`src/rtl/servo_pkg.sv`:
```
// Shared defaults and state encoding for the servo slew limiter.
package servo_pkg;

  localparam int POS_W      = 10;
  localparam int POS_MIN    = 0;
  localparam int POS_MAX    = 1000;
  localparam int POS_CENTER = 500;

  typedef enum logic [1:0] {
    ST_INIT,
    ST_TRACK,
    ST_FAULT
  } slew_state_t;

endpackage

```
`src/rtl/tick_watchdog.sv`:
```
// Counts ticks while enabled and flags expiry after TIMEOUT_TICKS ticks without a kick.
module tick_watchdog #(
  parameter int TIMEOUT_TICKS = 250
) (
  input  logic clk,
  input  logic rst,
  input  logic tick,
  input  logic kick,
  input  logic enable,
  output logic expired
);

  localparam int CNT_W = $clog2(TIMEOUT_TICKS + 1);

  logic [CNT_W-1:0] count;

  assign expired = (count == CNT_W'(TIMEOUT_TICKS));

  // The count holds at the limit, so expired stays high until the next kick.
  always_ff @(posedge clk or negedge rst) begin
    if (!rst) begin
      count <= '0;
    end else if (kick) begin
      count <= '0;
    end else if (enable && tick && !expired) begin
      count <= count + 1'b1;
    end
  end

endmodule

```
`src/rtl/servo_slew_limiter.sv`:
```
// Rate-limits servo position toward a clamped target, with a tick watchdog that
// drops into failsafe (centre) when targets stop arriving.
module servo_slew_limiter #(
  parameter int POS_W         = servo_pkg::POS_W,
  parameter int POS_MIN       = servo_pkg::POS_MIN,
  parameter int POS_MAX       = servo_pkg::POS_MAX,
  parameter int POS_CENTER    = servo_pkg::POS_CENTER,
  parameter int MAX_STEP      = 4,
  parameter int TIMEOUT_TICKS = 250
) (
  input  logic             clk,
  input  logic             rst,
  input  logic             tick_1khz,
  input  logic             target_valid,
  input  logic [POS_W-1:0] target,
  output logic [POS_W-1:0] pos,
  output logic             pos_stb,
  output logic             settled,
  output logic             fault
);

  import servo_pkg::*;

  slew_state_t      state, state_next;
  logic [POS_W-1:0] tgt, tgt_next;
  logic [POS_W-1:0] pos_next;
  logic             pos_move;
  logic             expired;
  logic signed [POS_W:0] diff;

  localparam logic signed [POS_W:0] STEP_S = (POS_W+1)'(MAX_STEP);
  localparam logic [POS_W-1:0]      STEP_U = POS_W'(MAX_STEP);

  function automatic logic [POS_W-1:0] clamp_pos(input logic [POS_W-1:0] t);
    if (int'(t) < POS_MIN) return POS_W'(POS_MIN);
    if (int'(t) > POS_MAX) return POS_W'(POS_MAX);
    return t;
  endfunction

  tick_watchdog #(
    .TIMEOUT_TICKS(TIMEOUT_TICKS)
  ) u_watchdog (
    .clk    (clk),
    .rst    (rst),
    .tick   (tick_1khz),
    .kick   (target_valid),
    .enable (state == ST_TRACK),
    .expired(expired)
  );

  // One extra bit keeps the signed difference from wrapping at the range ends.
  assign diff = $signed({1'b0, tgt}) - $signed({1'b0, pos});

  always_comb begin
    pos_next = pos;
    pos_move = 1'b0;
    if (tick_1khz && (diff != '0)) begin
      pos_move = 1'b1;
      if (diff > STEP_S)       pos_next = pos + STEP_U;
      else if (diff < -STEP_S) pos_next = pos - STEP_U;
      else                     pos_next = tgt;
    end
  end

  always_comb begin
    state_next = state;
    tgt_next   = tgt;
    if (target_valid) begin
      state_next = ST_TRACK;
      tgt_next   = clamp_pos(target);
    end else if ((state == ST_TRACK) && expired) begin
      state_next = ST_FAULT;
      tgt_next   = POS_W'(POS_CENTER);
    end
  end

  always_ff @(posedge clk or negedge rst) begin
    if (!rst) begin
      state   <= ST_INIT;
      tgt     <= POS_W'(POS_CENTER);
      pos     <= POS_W'(POS_CENTER);
      pos_stb <= 1'b0;
      settled <= 1'b1;
    end else begin
      state   <= state_next;
      tgt     <= tgt_next;
      pos     <= pos_next;
      pos_stb <= pos_move;
      settled <= (pos == tgt);
    end
  end

  assign fault = (state == ST_FAULT);

endmodule
```
`config.mk`:
```
export PLATFORM = asap7
export DESIGN_NAME = servo_slew_limiter
export DESIGN_NICKNAME = d
export VERILOG_FILES = /design/src/rtl/servo_pkg.sv /design/src/rtl/tick_watchdog.sv /design/src/rtl/servo_slew_limiter.sv
export SDC_FILE = /design/constraint.sdc
export NUM_CORES = 1
export LEC_CHECK = 0
export ABC_AREA = 0
export BUFFER_PORTS_ARGS = -buffer_cell BUFx4_ASAP7_75t_R
export CAP_MARGIN = 10
export CORE_MARGIN = 1
export CORE_UTILIZATION = 46
export CORNER = WC
export DETAILED_ROUTE_END_ITERATION = 16
export PLACE_DENSITY = 0.78
export SLEW_MARGIN = 20
export SYNTH_ARGS = -nofsm -noshare
export SYNTH_HDL_FRONTEND = slang
export SYNTH_HIERARCHICAL = 1
export SYNTH_MINIMUM_KEEP_SIZE = 0
export SYNTH_SLANG_ARGS = --single-unit
```
`constraint.sdc`:
```
# times in ps, capacitances in fF
create_clock -name clk -period 880 [get_ports clk]
set_input_delay 44 -clock clk [delete_from_list [all_inputs] [get_ports clk]]
set_output_delay 44 -clock clk [all_outputs]
set_load 2 [all_outputs]
```
# Yosys cells after proc, flatten, opt, wreduce, memory -nomap -nowiden
# Index checks and enable logic that the tools add are counted.
# word_totals
inputBits	14
out_inout_bits	13
wordCells	38
ff_bits	32
# op_classes
order_cmp	3
n_addsub	4
n_eq_ne	4
muxes	13
n_reduce_logical	8
# op_table
cell	count
2-to-1 mux 10 bit	6
2-to-1 mux 8 bit	2
greater-than comparator 11 x 4 -> 1 bit, second input constant	1
less-than comparator 11 x 3 -> 1 bit, second input constant	1
nonzero test 11 bit	1
subtractor 10 x 10 -> 11 bit	1
adder 10 x 3 -> 10 bit, second input constant	1
equality test 10 bit	1
greater-than comparator 10 bit, second input constant	1
subtractor 10 x 3 -> 10 bit, second input constant	1
adder 8 x 1 -> 8 bit, second input constant	1
equality test 8 bit, second input constant	1
logical AND 1 bit	4
2-to-1 mux 2 bit	2
nonzero test 2 bit	2
2-to-1 mux 1 bit	3
equality test 2 x 1 -> 1 bit, second input constant	1
equality test 2 bit, second input constant	1
zero test 1 bit	1

# Longest topological paths before layout
# Gate-level depths: netlist of the first run.
# depth
ltp_word	5
ltp_mapped	13
depth_no_buf	10

# Cells and area by module
# The synthesis of the first run kept the hierarchy.
# modules_own_cells
mod	instances	seq_area_each_um2	cells_per_inst	area_per_inst_um2
servo_slew_limiter	1	9.098	249	32.295
tick_watchdog	1	3.033	54	7.902

# Least setup slack after synthesis of the first run
# Ideal clock, no wire load.
# synth_timing
kind	reg2reg
start	register tgt[2]
end	register pos[4]
stages_incl_launch_ff	13
path_slack_ps	232.4
arrival_ps	614.4
setup_time_ps	33.3
t_required_ps	846.7
n_path_buf	2
synth_period_minus_slack_ps	647.6
path_cell_list	DFFASRHQNx1 -> INVx1 -> AOI22x1 -> AO22x2 -> OA221x2 -> MAJx2 -> XNOR2x1 -> OR4x1 -> OA21x2 -> BUFx6f -> AOI22x1 -> OA211x2 -> BUFx2
# synth_via
elab_chain_len	4
elab_cells_between_ends	7
classes_between	add/sub (1); order compare (2); mux (2); reduce/logical (2)
# synth_lines
element	line_no	rtl
start, declared	servo_slew_limiter.sv:25	logic [POS_W-1:0] tgt, tgt_next;
start signal, assigned	servo_slew_limiter.sv:80	tgt <= POS_W'(POS_CENTER);
start signal, assigned	servo_slew_limiter.sv:86	tgt <= tgt_next;
subtractor 10 x 10 -> 11 bit (*)	servo_slew_limiter.sv:52	assign diff = $signed({1'b0, tgt}) - $signed({1'b0, pos});
less-than comparator 11 x 3 -> 1 bit	servo_slew_limiter.sv:60	else if (diff < -STEP_S) pos_next = pos - STEP_U;
2-to-1 mux 10 bit	servo_slew_limiter.sv:60	
2-to-1 mux 10 bit	servo_slew_limiter.sv:59	if (diff > STEP_S) pos_next = pos + STEP_U;
end signal, assigned	servo_slew_limiter.sv:81	pos <= POS_W'(POS_CENTER);
end signal, assigned	servo_slew_limiter.sv:87	pos <= pos_next;
end, declared	servo_slew_limiter.sv:16	output logic [POS_W-1:0] pos,
# Every way passes the cells marked *; elsewhere a longest branch is shown, timed or not.
# A chain may end at the register's enable or synchronous reset.

# Worst setup path after layout of the first run
# layout_timing
start	register pos[5]
end	register pos[7]
# layout_via
elab_chain_len	4
elab_cells_between_ends	9
classes_between	add/sub (3); order compare (2); mux (2); reduce/logical (2)
# layout_lines
element	line_no
subtractor 10 x 10 -> 11 bit	servo_slew_limiter.sv:52
less-than comparator 11 x 3 -> 1 bit	servo_slew_limiter.sv:60
2-to-1 mux 10 bit	servo_slew_limiter.sv:60
2-to-1 mux 10 bit	servo_slew_limiter.sv:59
# Parallel ways exist; a longest one is shown, timed or not.

==> results by group, run 1 <==
Floorplanning
  • Core Region: ~85 sq um
  • Site row count: 34
  • Die width: 11.35 microns
  • Die area: 128.8 sq um
  • Initial core utilization: 47.14%
  • Die height: 11.35 microns
  • IO Count: 27

Routing
  • Mean routed wirelength per cell: 1.717 microns
  • Detail Route Antenna Nets: 0
  • Pre-antenna DRT Iters: 4
  • M4 wire len: 51 microns
  • DRT iter0 DRCs: 56
  • Final WL: 711 microns
  • M2 WL: 277 microns
  • Vias per inst: 6.749
  • Via count: 2794
  • Routed wl M3: about 370 microns
  • DRC: 0

Clocking
  • # Post-CTS Setup Buffers: 0
  • Clk Latency, worst-skew pair: 76 ps
  • Clock transition at the registers of the reported paths: 48 ps
  • CTS buffer count: 5
  • Clock Path Buffers: 2
  • CTS tree: built
  • Post-CTS sizing: 0
  • H-tree level count: 2
  • CTS Sinks: 32
  • Root Buffer Master: BUFx2

Worst setup path
  • Startpoint type of the worst setup path: register
  • Most Frequent Cell on Critical Path: XNOR2x1
  • CP top delay family: compound AO/OA/AOI/OAI gates
  • Setup CP Type: reg -> reg
  • CP Capture Type: register
  • Worst path max stage delay: between 150 and 200 ps
  • CP required: 931 ps
  • Critical-path top delay cell: DFFASRHQNx1
  • Crit path DAT: 770 ps
  • Crit path buf inv count: 1
  • CP Cell Sequence: XNOR2x1, AND4x1, INVx1, OA221x2, MAJx2, XNOR2x1, NOR3x1, AO31x2, OR2x2, OA211x2
  • Worst Path Max Fanout: 21

Power and ir drop
  • Sw frac: 42.99%
  • Comb power frac: between 60% and 70%
  • Switch Pwr: 0.00009743 W
  • Seq pwr share: 23.6%
  • Max IR drop VDD: approximately 1300 uV
  • Leakage power: 406.6 nW
  • Int Pwr: roughly 0.00013 W
  • Clk network pwr share: 9.5%
  • Pwr dens: 5068 mW/mm^2

STA
  • Hold Fails Final Rpt: 0
  • RSZ-0062 raised after global routing: false
  • FMAX: 1390 MHz
  • Setup_tns: 0 ps
  • Slew margin rel.: approximately 53%
  • Fin crit share: 81.73%
  • Min Hold Slack: 5.384 ps
  • Fin. max-slew vios: 0
  • Final setup viols: 0
  • Tightest Pin Transition: roughly 150 ps
  • Minimum clock period: 719.2 ps
  • Final clock skew: 7.436 ps

Global route
  • First-pass GRT wire length: between 1 and 1.5 mm
  • Vias in the first global route: 2527
  • Largest net degree at the start of global routing: 33
  • Grt total ovfl: 0
  • Global-route usage over all layers: 7.145%

Yosys
  • Post-synthesis sequential area ratio: 30.18%
  • Synth warn: 33
  • Post-synth cell types: 40
  • Area leader, netlist: DFFASRHQNx1
  • Area of the mapped netlist: 40.20 sq um
  • Syn Inst Count: 303
  • Yosys reg bits: 32
  • Syn Area/Cell: 0.1327 sq um
  • Synth top area share: 30.18%
  • Main area contributors after synthesis: DFFASRHQNx1 30%, XNOR2x2 6.0%, INVx1 4.2%, AOI22x1 4.0%, NAND2x1 3.7%

Placed design
  • DP Cell Count: 400
  • RePlAce Congestion: 0.5380
  • Post-DP Area: 43.49 sq um
  • Port Buffers: 26
  • DP Wirelength: 557.1 microns

Job
  • MaxCap Viol Count: 0

Hold path
  • Worst min path class: in -> reg

Cells and area
  • Area Growth Syn to Fin: 11.24%
  • FILL cells: around 460
  • Nets: 360
  • Non-Filler Instances: 414
  • Post-route cell area: around 45 sq um
  • Fraction of layout cells with a size suffix above 1: 35.84%
  • ANT cells: 0

Run status
  • Status: finished, final reports clean
==> Yosys cell counts (all sizes together) <==
library cell  count
AND2             14
AND3             13
AND4              3
AND5              4
AO21             16
AO211             1
AO22              5
AO222             1
AO31              4
AO32              2
AOI21             7
AOI211            1
AOI22            11
BUF              27
DFFASRHQN        32
INV              43
MAJ               6
NAND2            18
NAND3             1
NOR2              3
NOR3              5
OA21             13
OA211            12
OA221             1
OA31              2
OAI21             8
OR2               5
OR3               9
OR4              11
OR5               2
TIEHI             2
XNOR2            19
XOR2              2
==> routing by layer <==
layer | vias to the layer above | global-route usage [%] | share of wire (%)
M1 | 1092 | - | -
M2 | 1549 | 16.35 | 39
M3 | 133 | 14.67 | 51
M4 | 20 | 2.152 | 7.2
M5 | 0 | 1.566 | 2.1
M6 | 0 | 0 | 0
M7 | - | 0 | 0
==> sequential cells by signal (all words and copies together), names as in the netlist <==
signal / count
state: 2
pos_stb: 1
u_watchdog/count: 8
settled: 1
tgt: 10
pos: 10
==> final timing paths <==
check / start / endpoint / slack, ps / cells past startpoint
worst max register to register: pos[5] / pos[7] / 161 / 10
worst max-delay path: pos[5] / pos[7] / 161 / 10
max in group asynchronous: rst / tgt[5] / 794 / 2
worst min register to register: state[1] / state[1] / 98 / 1
min in group asynchronous: rst / pos[9] / 7 / 2
worst min-delay path: target[9] / tgt[9] / 5 / 2
==> power groups by stage <==
stage	sequential [W]	clock (W)	combinational, W
floorplan	0.0000422	0	0.000155
global placement	0.0000540	0	0.000149
detailed placement	0.0000543	0	0.000151
CTS	0.0000535	0.0000219	0.000151
global route	0.0000545	0.0000230	0.000158
finish	0.0000535	0.0000216	0.000152
==> stage by stage <==
step | power (W) | utilization, % | setup slack (ps)
6_report | 0.0002266 | 52.45 | 160.8
5_1_grt | 0.0002359 | 52.45 | 133.7
4_1_cts | 0.0002266 | 52.10 | 160.4
3_5_place_dp | 0.0002050 | 51.01 | 165.2
3_3_place_gp | 0.0002028 | 51.01 | 184.2
2_1_floorplan | 0.0001970 | - | 232.4
==> cell families after synthesis <==
| group | Yosys count | synth area share (%) |
|---|---|---|
| and+or+nand+nor | 88 | 21.36 |
| AOI/OAI and AO/OA | 84 | 26.33 |
| buffers and inverters | 70 | 11.43 |
| DFF | 32 | 30.18 |
| xor gates and xnor gates | 21 | 8.524 |
| adders and majority gates | 6 | 1.959 |
| other | 2 | 0.2176 |
==> worst reg2reg max path, delay by kind of cell, from the launching register on <==
family | cells | stage delay, ps
buffers and inverters | 1 | 17
XOR/XNOR | 2 | 116
AND/OR/NAND/NOR | 3 | 168
AO/OA/AOI/OAI | 3 | 193
flip-flops | 1 | 154
adder cells (fa/ha/maj) | 1 | 47
==> cell usage in the layout, fill, tap and decap left out, types with 2 or more instances in the layout <==
cell	instances
OR3x1	8
OA21x2	13
OA211x2	12
OR5x1	2
XOR2x2	2
AO21x1	16
AND2x2	14
AO32x1	2
AO22x1	3
NAND2x1	17
AOI21x1	7
BUFx4	26
TIEHIx1	32
OA31x2	2
BUFx8	2
DFFASRHQNx1	32
XNOR2x1	4
OR4x1	11
MAJx2	6
OR2x2	5
AND5x1	4
OAI21x1	8
BUFx2	12
NOR3x1	5
XNOR2x2	15
AND4x1	3
INVx2	4
AND3x1	13
NOR2x1	3
AO22x2	2
INVx1	39
AOI22x1	11
AO31x2	4
==> layout make-up <==
class	count	area, sq um	share of cell area [%]
clock buffer	7	0.7144	1.598
inverter	43	1.939	4.336
multi-input combinational	199	23.39	52.30
sequential	32	12.13	27.13
tap	68	1.983	4.434
tie	32	1.400	3.130
timing repair buffer	33	3.164	7.075
==> what timing repair did <==
action                     4_1_cts  5_1_grt
setup endpoints to repair        0        0
hold buffers                     3        4
hold endpoints to repair        21        5
No activity file was read; power rests on OpenSTA's default activity.
==> run 2, diff against run 1 <==
ABC_AREA = 1   (was 0)
PLACE_DENSITY = 0.8   (was 0.78)
clock period = 650 ps   (was 880 ps; I/O delays follow)
==> results by group, run 2 <==
Worst setup path
  • Worst Path Max Fanout: 7
  • Crit path DAT: 671 ps
  • Startpoint type of the worst setup path: register
  • CP Capture Type: register
  • CP required: 697 ps
  • Setup CP Type: reg -> reg

Routing
  • DRC: 0
  • Pre-antenna DRT Iters: 4
  • DRT iter0 DRCs: 49
  • Mean routed wirelength per cell: 1.675 microns
  • Final WL: 861 microns
  • Via count: 3178
  • Detail Route Antenna Nets: 0
  • Vias per inst: 6.183

Floorplanning
  • Site row count: 36
  • Core Region: 96.58 sq um
  • Die area: 143.4 sq um
  • IO Count: 27
  • Initial core utilization: a little under half
  • Die height: 11.97 microns
  • Die width: 11.97 microns

STA
  • Fin crit share: a little over nine tenths
  • Hold Fails Final Rpt: 0
  • Tightest Pin Transition: 150.5 ps
  • FMAX: 1601 MHz
  • Final clock skew: 8.514 ps
  • Minimum clock period: 624.5 ps
  • Min Hold Slack: 7.048 ps
  • Setup_tns: 0 ps
  • Slew margin rel.: 52.96%
  • Fin. max-slew vios: 0
  • Final setup viols: 0
  • RSZ-0062 raised after global routing: false
  • Final worst setup slack: roughly 26 ps

Yosys
  • Area of the mapped netlist: 45.77 sq um
  • Most frequent cell after synthesis: NOR2x1
  • Synth top area share: 26.51%
  • Syn Area/Cell: 0.1261 sq um
  • Synth warn: 33
  • Post-synth cell types: 37
  • Ys flop type: DFFASRHQNx1
  • Area leader, netlist: DFFASRHQNx1
  • Post-synthesis sequential area ratio: 26.51%
  • Syn Inst Count: 363
  • Ys async rst share: 100.0%
  • Main area contributors after synthesis: DFFASRHQNx1 27%, NOR2x1 9.7%, XOR2x2 9.5%, OAI21x1 8.7%, AOI21x1 6.9%
  • Most instantiated cells after synthesis: 51 x NOR2x1, 48 x INVx1, 34 x NAND2x1, 34 x OAI21x1, 32 x DFFASRHQNx1
  • Yosys reg bits: 32

Clocking
  • Root Buffer Master: BUFx2
  • CTS tree: built
  • Clk Latency, worst-skew pair: approximately 77 ps
  • Clock Path Buffers: 2
  • H-tree level count: 2
  • CTS buffer count: 5
  • Clock transition at the registers of the reported paths: approximately 50 ps
  • CTS Sinks: 32

Job
  • MaxCap Viol Count: 0

Placed design
  • Pre-CTS WS: ~16 ps
  • Port Buffers: 26
  • DP Wirelength: 684.9 microns
  • RePlAce Congestion: 0.6286

Cells and area
  • Largest regs: pos: 10 flops, tgt: 10 flops, u_watchdog/count: 8 flops
  • Area Growth Syn to Fin: 16.85%
  • Commonest non-fill, non-tap cell in the layout: NOR2x1
  • Fraction of layout cells with a size suffix above 1: between 30 and 40%
  • ANT cells: 0
  • Commonest non-fill, non-tap cells in the layout: 51 x NOR2x1, 48 x INVx1, 34 x OAI21x1
  • Nets: 455

Global route
  • Largest net degree at the start of global routing: 20
  • First-pass GRT wire length: 1.389 mm
  • Grt total ovfl: 0
  • Global-route usage over all layers: 7.272%
  • Vias in the first global route: 3000

Hold path
  • Worst min path class: in -> async

Power and ir drop
  • Leakage power: approximately 500 nW
  • Pwr dens: 7489 mW/mm^2
  • Max IR drop VDD: 3181 uV

Run status
  • Status: finished, final reports clean
## run 2: cell types whose count changed after synthesis, sizes merged, moves of 8 or more
cell,delta
AOI21,+20
AOI22,-9
BUF,-13
INV,+15
NAND2,+21
NAND3,+9
NOR2,+55
OA211,-10
OAI21,+26
OR3,-8
OR4,-10
XNOR2,-16
XOR2,+25
## run 2: per-stage QoR
stage	instance area [sq um]	power, W	std cells	utilization, %
after global routing	53.48	0.0004176	514	55.37
after global placement	51.13	0.0003547	489	52.94
after CTS	52.88	0.0003950	508	54.76
final	53.48	0.0004005	514	55.37
after floorplan	47.08	0.0003231	393	-
after detailed placement	51.13	0.0003582	489	52.94
## run 2: cell type report
cell class | count | area, sq um
fillers | 495 | 43.10
multi-input cells | 258 | 29.41
flip-flops and latches | 32 | 12.13
repair buffers | 54 | 4.753
inverters | 58 | 2.741
well taps | 72 | 2.100
tie cells | 32 | 1.400
clock buffers | 8 | 0.9477
## run 2: final timing paths
| kind | startpoint | endpoint | slack, ps | cells after the start |
|---|---|---|---|---|
| worst min-delay path | rst | pos[5] | 7 | 3 |
| max in group asynchronous | rst | u_watchdog/count[7] | 518 | 4 |
| worst max-delay path | tgt[2] | pos[8] | 26 | 13 |
| min in group clk | target[3] | tgt[3] | 12 | 4 |
| worst max register to register | tgt[2] | pos[8] | 26 | 13 |
| worst min register to register | u_watchdog/count[5] | u_watchdog/count[5] | 92 | 1 |
## run 2: cells by family after synthesis
family	share of synthesized area (%)
buffers and inverters	9.493
other	0.1911
AND/OR/NAND/NOR	29.60
XOR/XNOR	10.51
adder cells (fa/ha/maj)	0.2867
flip-flops	26.51
AO/OA/AOI/OAI	23.42
## run 2: what timing repair did
| action | CTS | global route |
|---|---|---|
| hold buffers | 11 | 0 |
| resized for setup | 0 | 3 |
| endpoints found under the setup margin | 0 | 8 |
| endpoints found under the hold margin | 39 | 0 |
| setup buffers | 0 | 5 |
## run 2: power by group
part | leakage [nW] | total [W] | switching, W | internal, W
registers | 73.7 | 0.0000605 | 0.0000108 | 0.0000496
clock network | 16.5 | 0.0000357 | 0.0000155 | 0.0000202
logic | 412 | 0.000304 | 0.000171 | 0.000133
## run 2: worst max-delay path, cell delays in order, from the launching register on
cell         delay, ps
DFFASRHQNx1        124
INVx1               53
NAND2x1             26
OAI21x1             32
AOI21x1             28
OAI21x1             31
XNOR2x2             65
NOR2x2              19
NAND2x2             21
INVx1               32
AOI21x1             43
NAND2x2             60
OAI21x1             32
AOI21x1             21
## run 2: layer usage
metal  routed length (microns)  GRT usage [%]  up-vias
M2                         311          15.66     1714
M6                           0              0        0
M3                         461          16.17      175
M4                          73          1.638       21
M1                           -              -     1268
M5                          15          1.495        0
M7                           0              0        -
==> run 3, diff against run 2 <==
clock period = 500 ps   (was 650 ps; I/O delays follow)
==> results by group, run 3 (synthesis gave the netlist of run 2 again) <==
Run status
  • Status: finished with violations
  • Failing checks: negative setup slack

STA
  • RSZ-0062 raised after global routing: true
  • Final clock skew: about 7 ps
  • Tightest Pin Transition: around 150 ps
  • FMAX: 1719 MHz
  • Fin. max-slew vios: 0
  • Hold Fails Final Rpt: 0
  • Slew margin rel.: 53.57%
  • Setup_tns: -823.2 ps
  • Final setup viols: 12
  • Minimum clock period: 581.8 ps
  • Final worst setup slack: -81.84 ps
  • Fin crit share: 116.4%

Power and ir drop
  • Int Pwr: ~0.00031 W
  • Switch Pwr: 0.0002780 W
  • Leakage power: 595.6 nW
  • Max IR drop VDD: 4109 uV
  • Sw frac: 47.05%
  • Seq pwr share: 12.6%
  • Clk network pwr share: 6.3%
  • Comb power frac: 81.0%
  • Pwr dens: 10060 mW/mm^2

Floorplanning
  • Die area: around 140 sq um
  • Site row count: 36
  • Die width: 11.97 microns
  • Core Region: 96.58 sq um
  • Die height: 11.97 microns
  • Initial core utilization: 47.39%
  • IO Count: 27

Cells and area
  • Largest regs: pos: 10 flops, tgt: 10 flops, u_watchdog/count: 8 flops
  • Nets: 513
  • Area Growth Syn to Fin: 28.29%
  • FILL cells: around 480
  • Commonest non-fill, non-tap cells in the layout: 67 x BUFx2, 49 x NOR2x1, 43 x INVx1
  • ANT cells: 0
  • Fraction of layout cells with a size suffix above 1: 43.09%
  • Post-route cell area: 58.71 sq um
  • Commonest non-fill, non-tap cell in the layout: BUFx2
  • Non-Filler Instances: 571

Clocking
  • Root Buffer Master: BUFx2
  • CTS Sinks: 32
  • Clk Latency, worst-skew pair: 75 ps
  • Clock transition at the registers of the reported paths: 46 ps
  • CTS tree: built
  • Clock Path Buffers: 2
  • H-tree level count: 2
  • CTS buffer count: 5

Worst setup path
  • Startpoint type of the worst setup path: register
  • Reg2reg setup slack: -82 ps
  • Critical path depth: 13
  • CP required: 546 ps
  • Setup CP Type: reg -> reg
  • Critical path capture point: pos[1]
  • Worst Path Max Fanout: 3
  • Critical-path top delay cell: DFFASRHQNx1
  • Reg2reg path depth: 13
  • Crit path DAT: 628 ps
  • Most Frequent Cell on Critical Path: NOR2x2
  • CP top delay family: simple AND/OR/NAND/NOR gates
  • Crit path buf inv count: 2
  • CP Cell Sequence: XOR2x2, NOR2x2, AOI21x1, NAND2x1, XOR2x2, NOR2x2, NAND3x2, NOR2x2, AOI21x1, BUFx6f, INVx4, OR2x2, OAI21x1
  • CP Capture Type: register
  • Crit path launch: tgt[5]
  • RR Startpoint: tgt[5]
  • Worst path max stage delay: 117 ps
  • Reg-to-reg endpoint: pos[1]

Global route
  • Grt total ovfl: 0
  • Largest net degree at the start of global routing: 20
  • Global-route usage over all layers: 7.649%
  • Vias in the first global route: 3316
  • First-pass GRT wire length: 1.475 mm

Placed design
  • Port Buffers: 26
  • DP Cell Count: roughly 540
  • Post-DP Area: 55.23 sq um
  • DP Wirelength: 705.6 microns
  • RePlAce Congestion: 0.5908

Routing
  • Detail Route Antenna Nets: 0
  • Max layer used: M5
  • DRC: 0
  • M4 wire len: 86 microns
  • Vias per inst: 6.004
  • M2 WL: 307 microns
  • Pre-antenna DRT Iters: 4
  • Mean routed wirelength per cell: between 1.5 and 2 microns
  • DRT iter0 DRCs: 24
  • Final WL: roughly 900 microns
  • Routed wl M3: 485 microns
  • Via count: 3428

Job
  • MaxCap Viol Count: 0

Hold path
  • Worst min path class: in -> async
## run 3: metal layers
metal / global-route usage [%] / vias up
M1: - / 1382
M2: 16.34 / 1840
M3: 17.09 / 181
M4: 1.638 / 25
M5: 1.693 / 0
M6: 0 / 0
M7: 0 / -
## run 3: worst reg2reg max path, stage delays in order (launching register included)
cell and delay (ps):
DFFASRHQNx1 117, XOR2x2 77, NOR2x2 34, AOI21x1 29
NAND2x1 25, XOR2x2 59, NOR2x2 22, NAND3x2 33
NOR2x2 26, AOI21x1 31, BUFx6f 34, INVx4 10
OR2x2 37, OAI21x1 20
## run 3: final cells by class
| class | instances | area [sq um] | area share (%) |
|---|---|---|---|
| clock buffer | 7 | 0.7144 | 1.217 |
| timing repair buffer | 112 | 9.827 | 16.74 |
| inverter | 58 | 2.814 | 4.793 |
| tie | 32 | 1.400 | 2.384 |
| sequential | 32 | 12.13 | 20.66 |
| multi-input combinational | 258 | 29.73 | 50.63 |
| tap | 72 | 2.100 | 3.576 |
## run 3: power groups by stage
stage	clock network, W	logic [W]	registers [W]
final	0.0000375	0.000479	0.0000747
after global routing	0.0000393	0.000498	0.0000757
after CTS	0.0000377	0.000469	0.0000748
after detailed placement	0	0.000444	0.0000763
after global placement	0	0.000437	0.0000760
after floorplan	0	0.000350	0.0000740
## run 3: metrics by stage
stage / utilization [%] / hold slack (ps) / power (W) / worst slack (ps)
after global routing: 60.79 / 3.491 / 0.0006134 / -99.54
after CTS: 60.24 / 2.521 / 0.0005814 / -79.53
after detailed placement: 57.19 / 60.57 / 0.0005207 / -90.24
final: 60.79 / 1.134 / 0.0005908 / -81.84
after floorplan: - / -17.84 / 0.0004238 / -106.8
after global placement: 57.19 / 61.25 / 0.0005134 / -78.49
## run 3: repair_timing
item / CTS / global route
gates cloned: 1 / 1
pin swaps: 14 / 14
hold buffers: 11 / 0
setup buffers: 10 / 2
setup endpoints to repair: 11 / 12
resized for setup: 15 / 7
endpoints found under the hold margin: 39 / 0
## run 3: worst min-delay path by stage
| stage | startpoint | to | slack [ps] |
|---|---|---|---|
| floorplan | rst | pos[2] | -18 |
| global placement | rst | pos_stb | 61 |
| detailed placement | rst | pos[9] | 61 |
| CTS | rst | pos[6] | 3 |
| global route | rst | pos[6] | 3 |
| finish | rst | pos[6] | 1 |
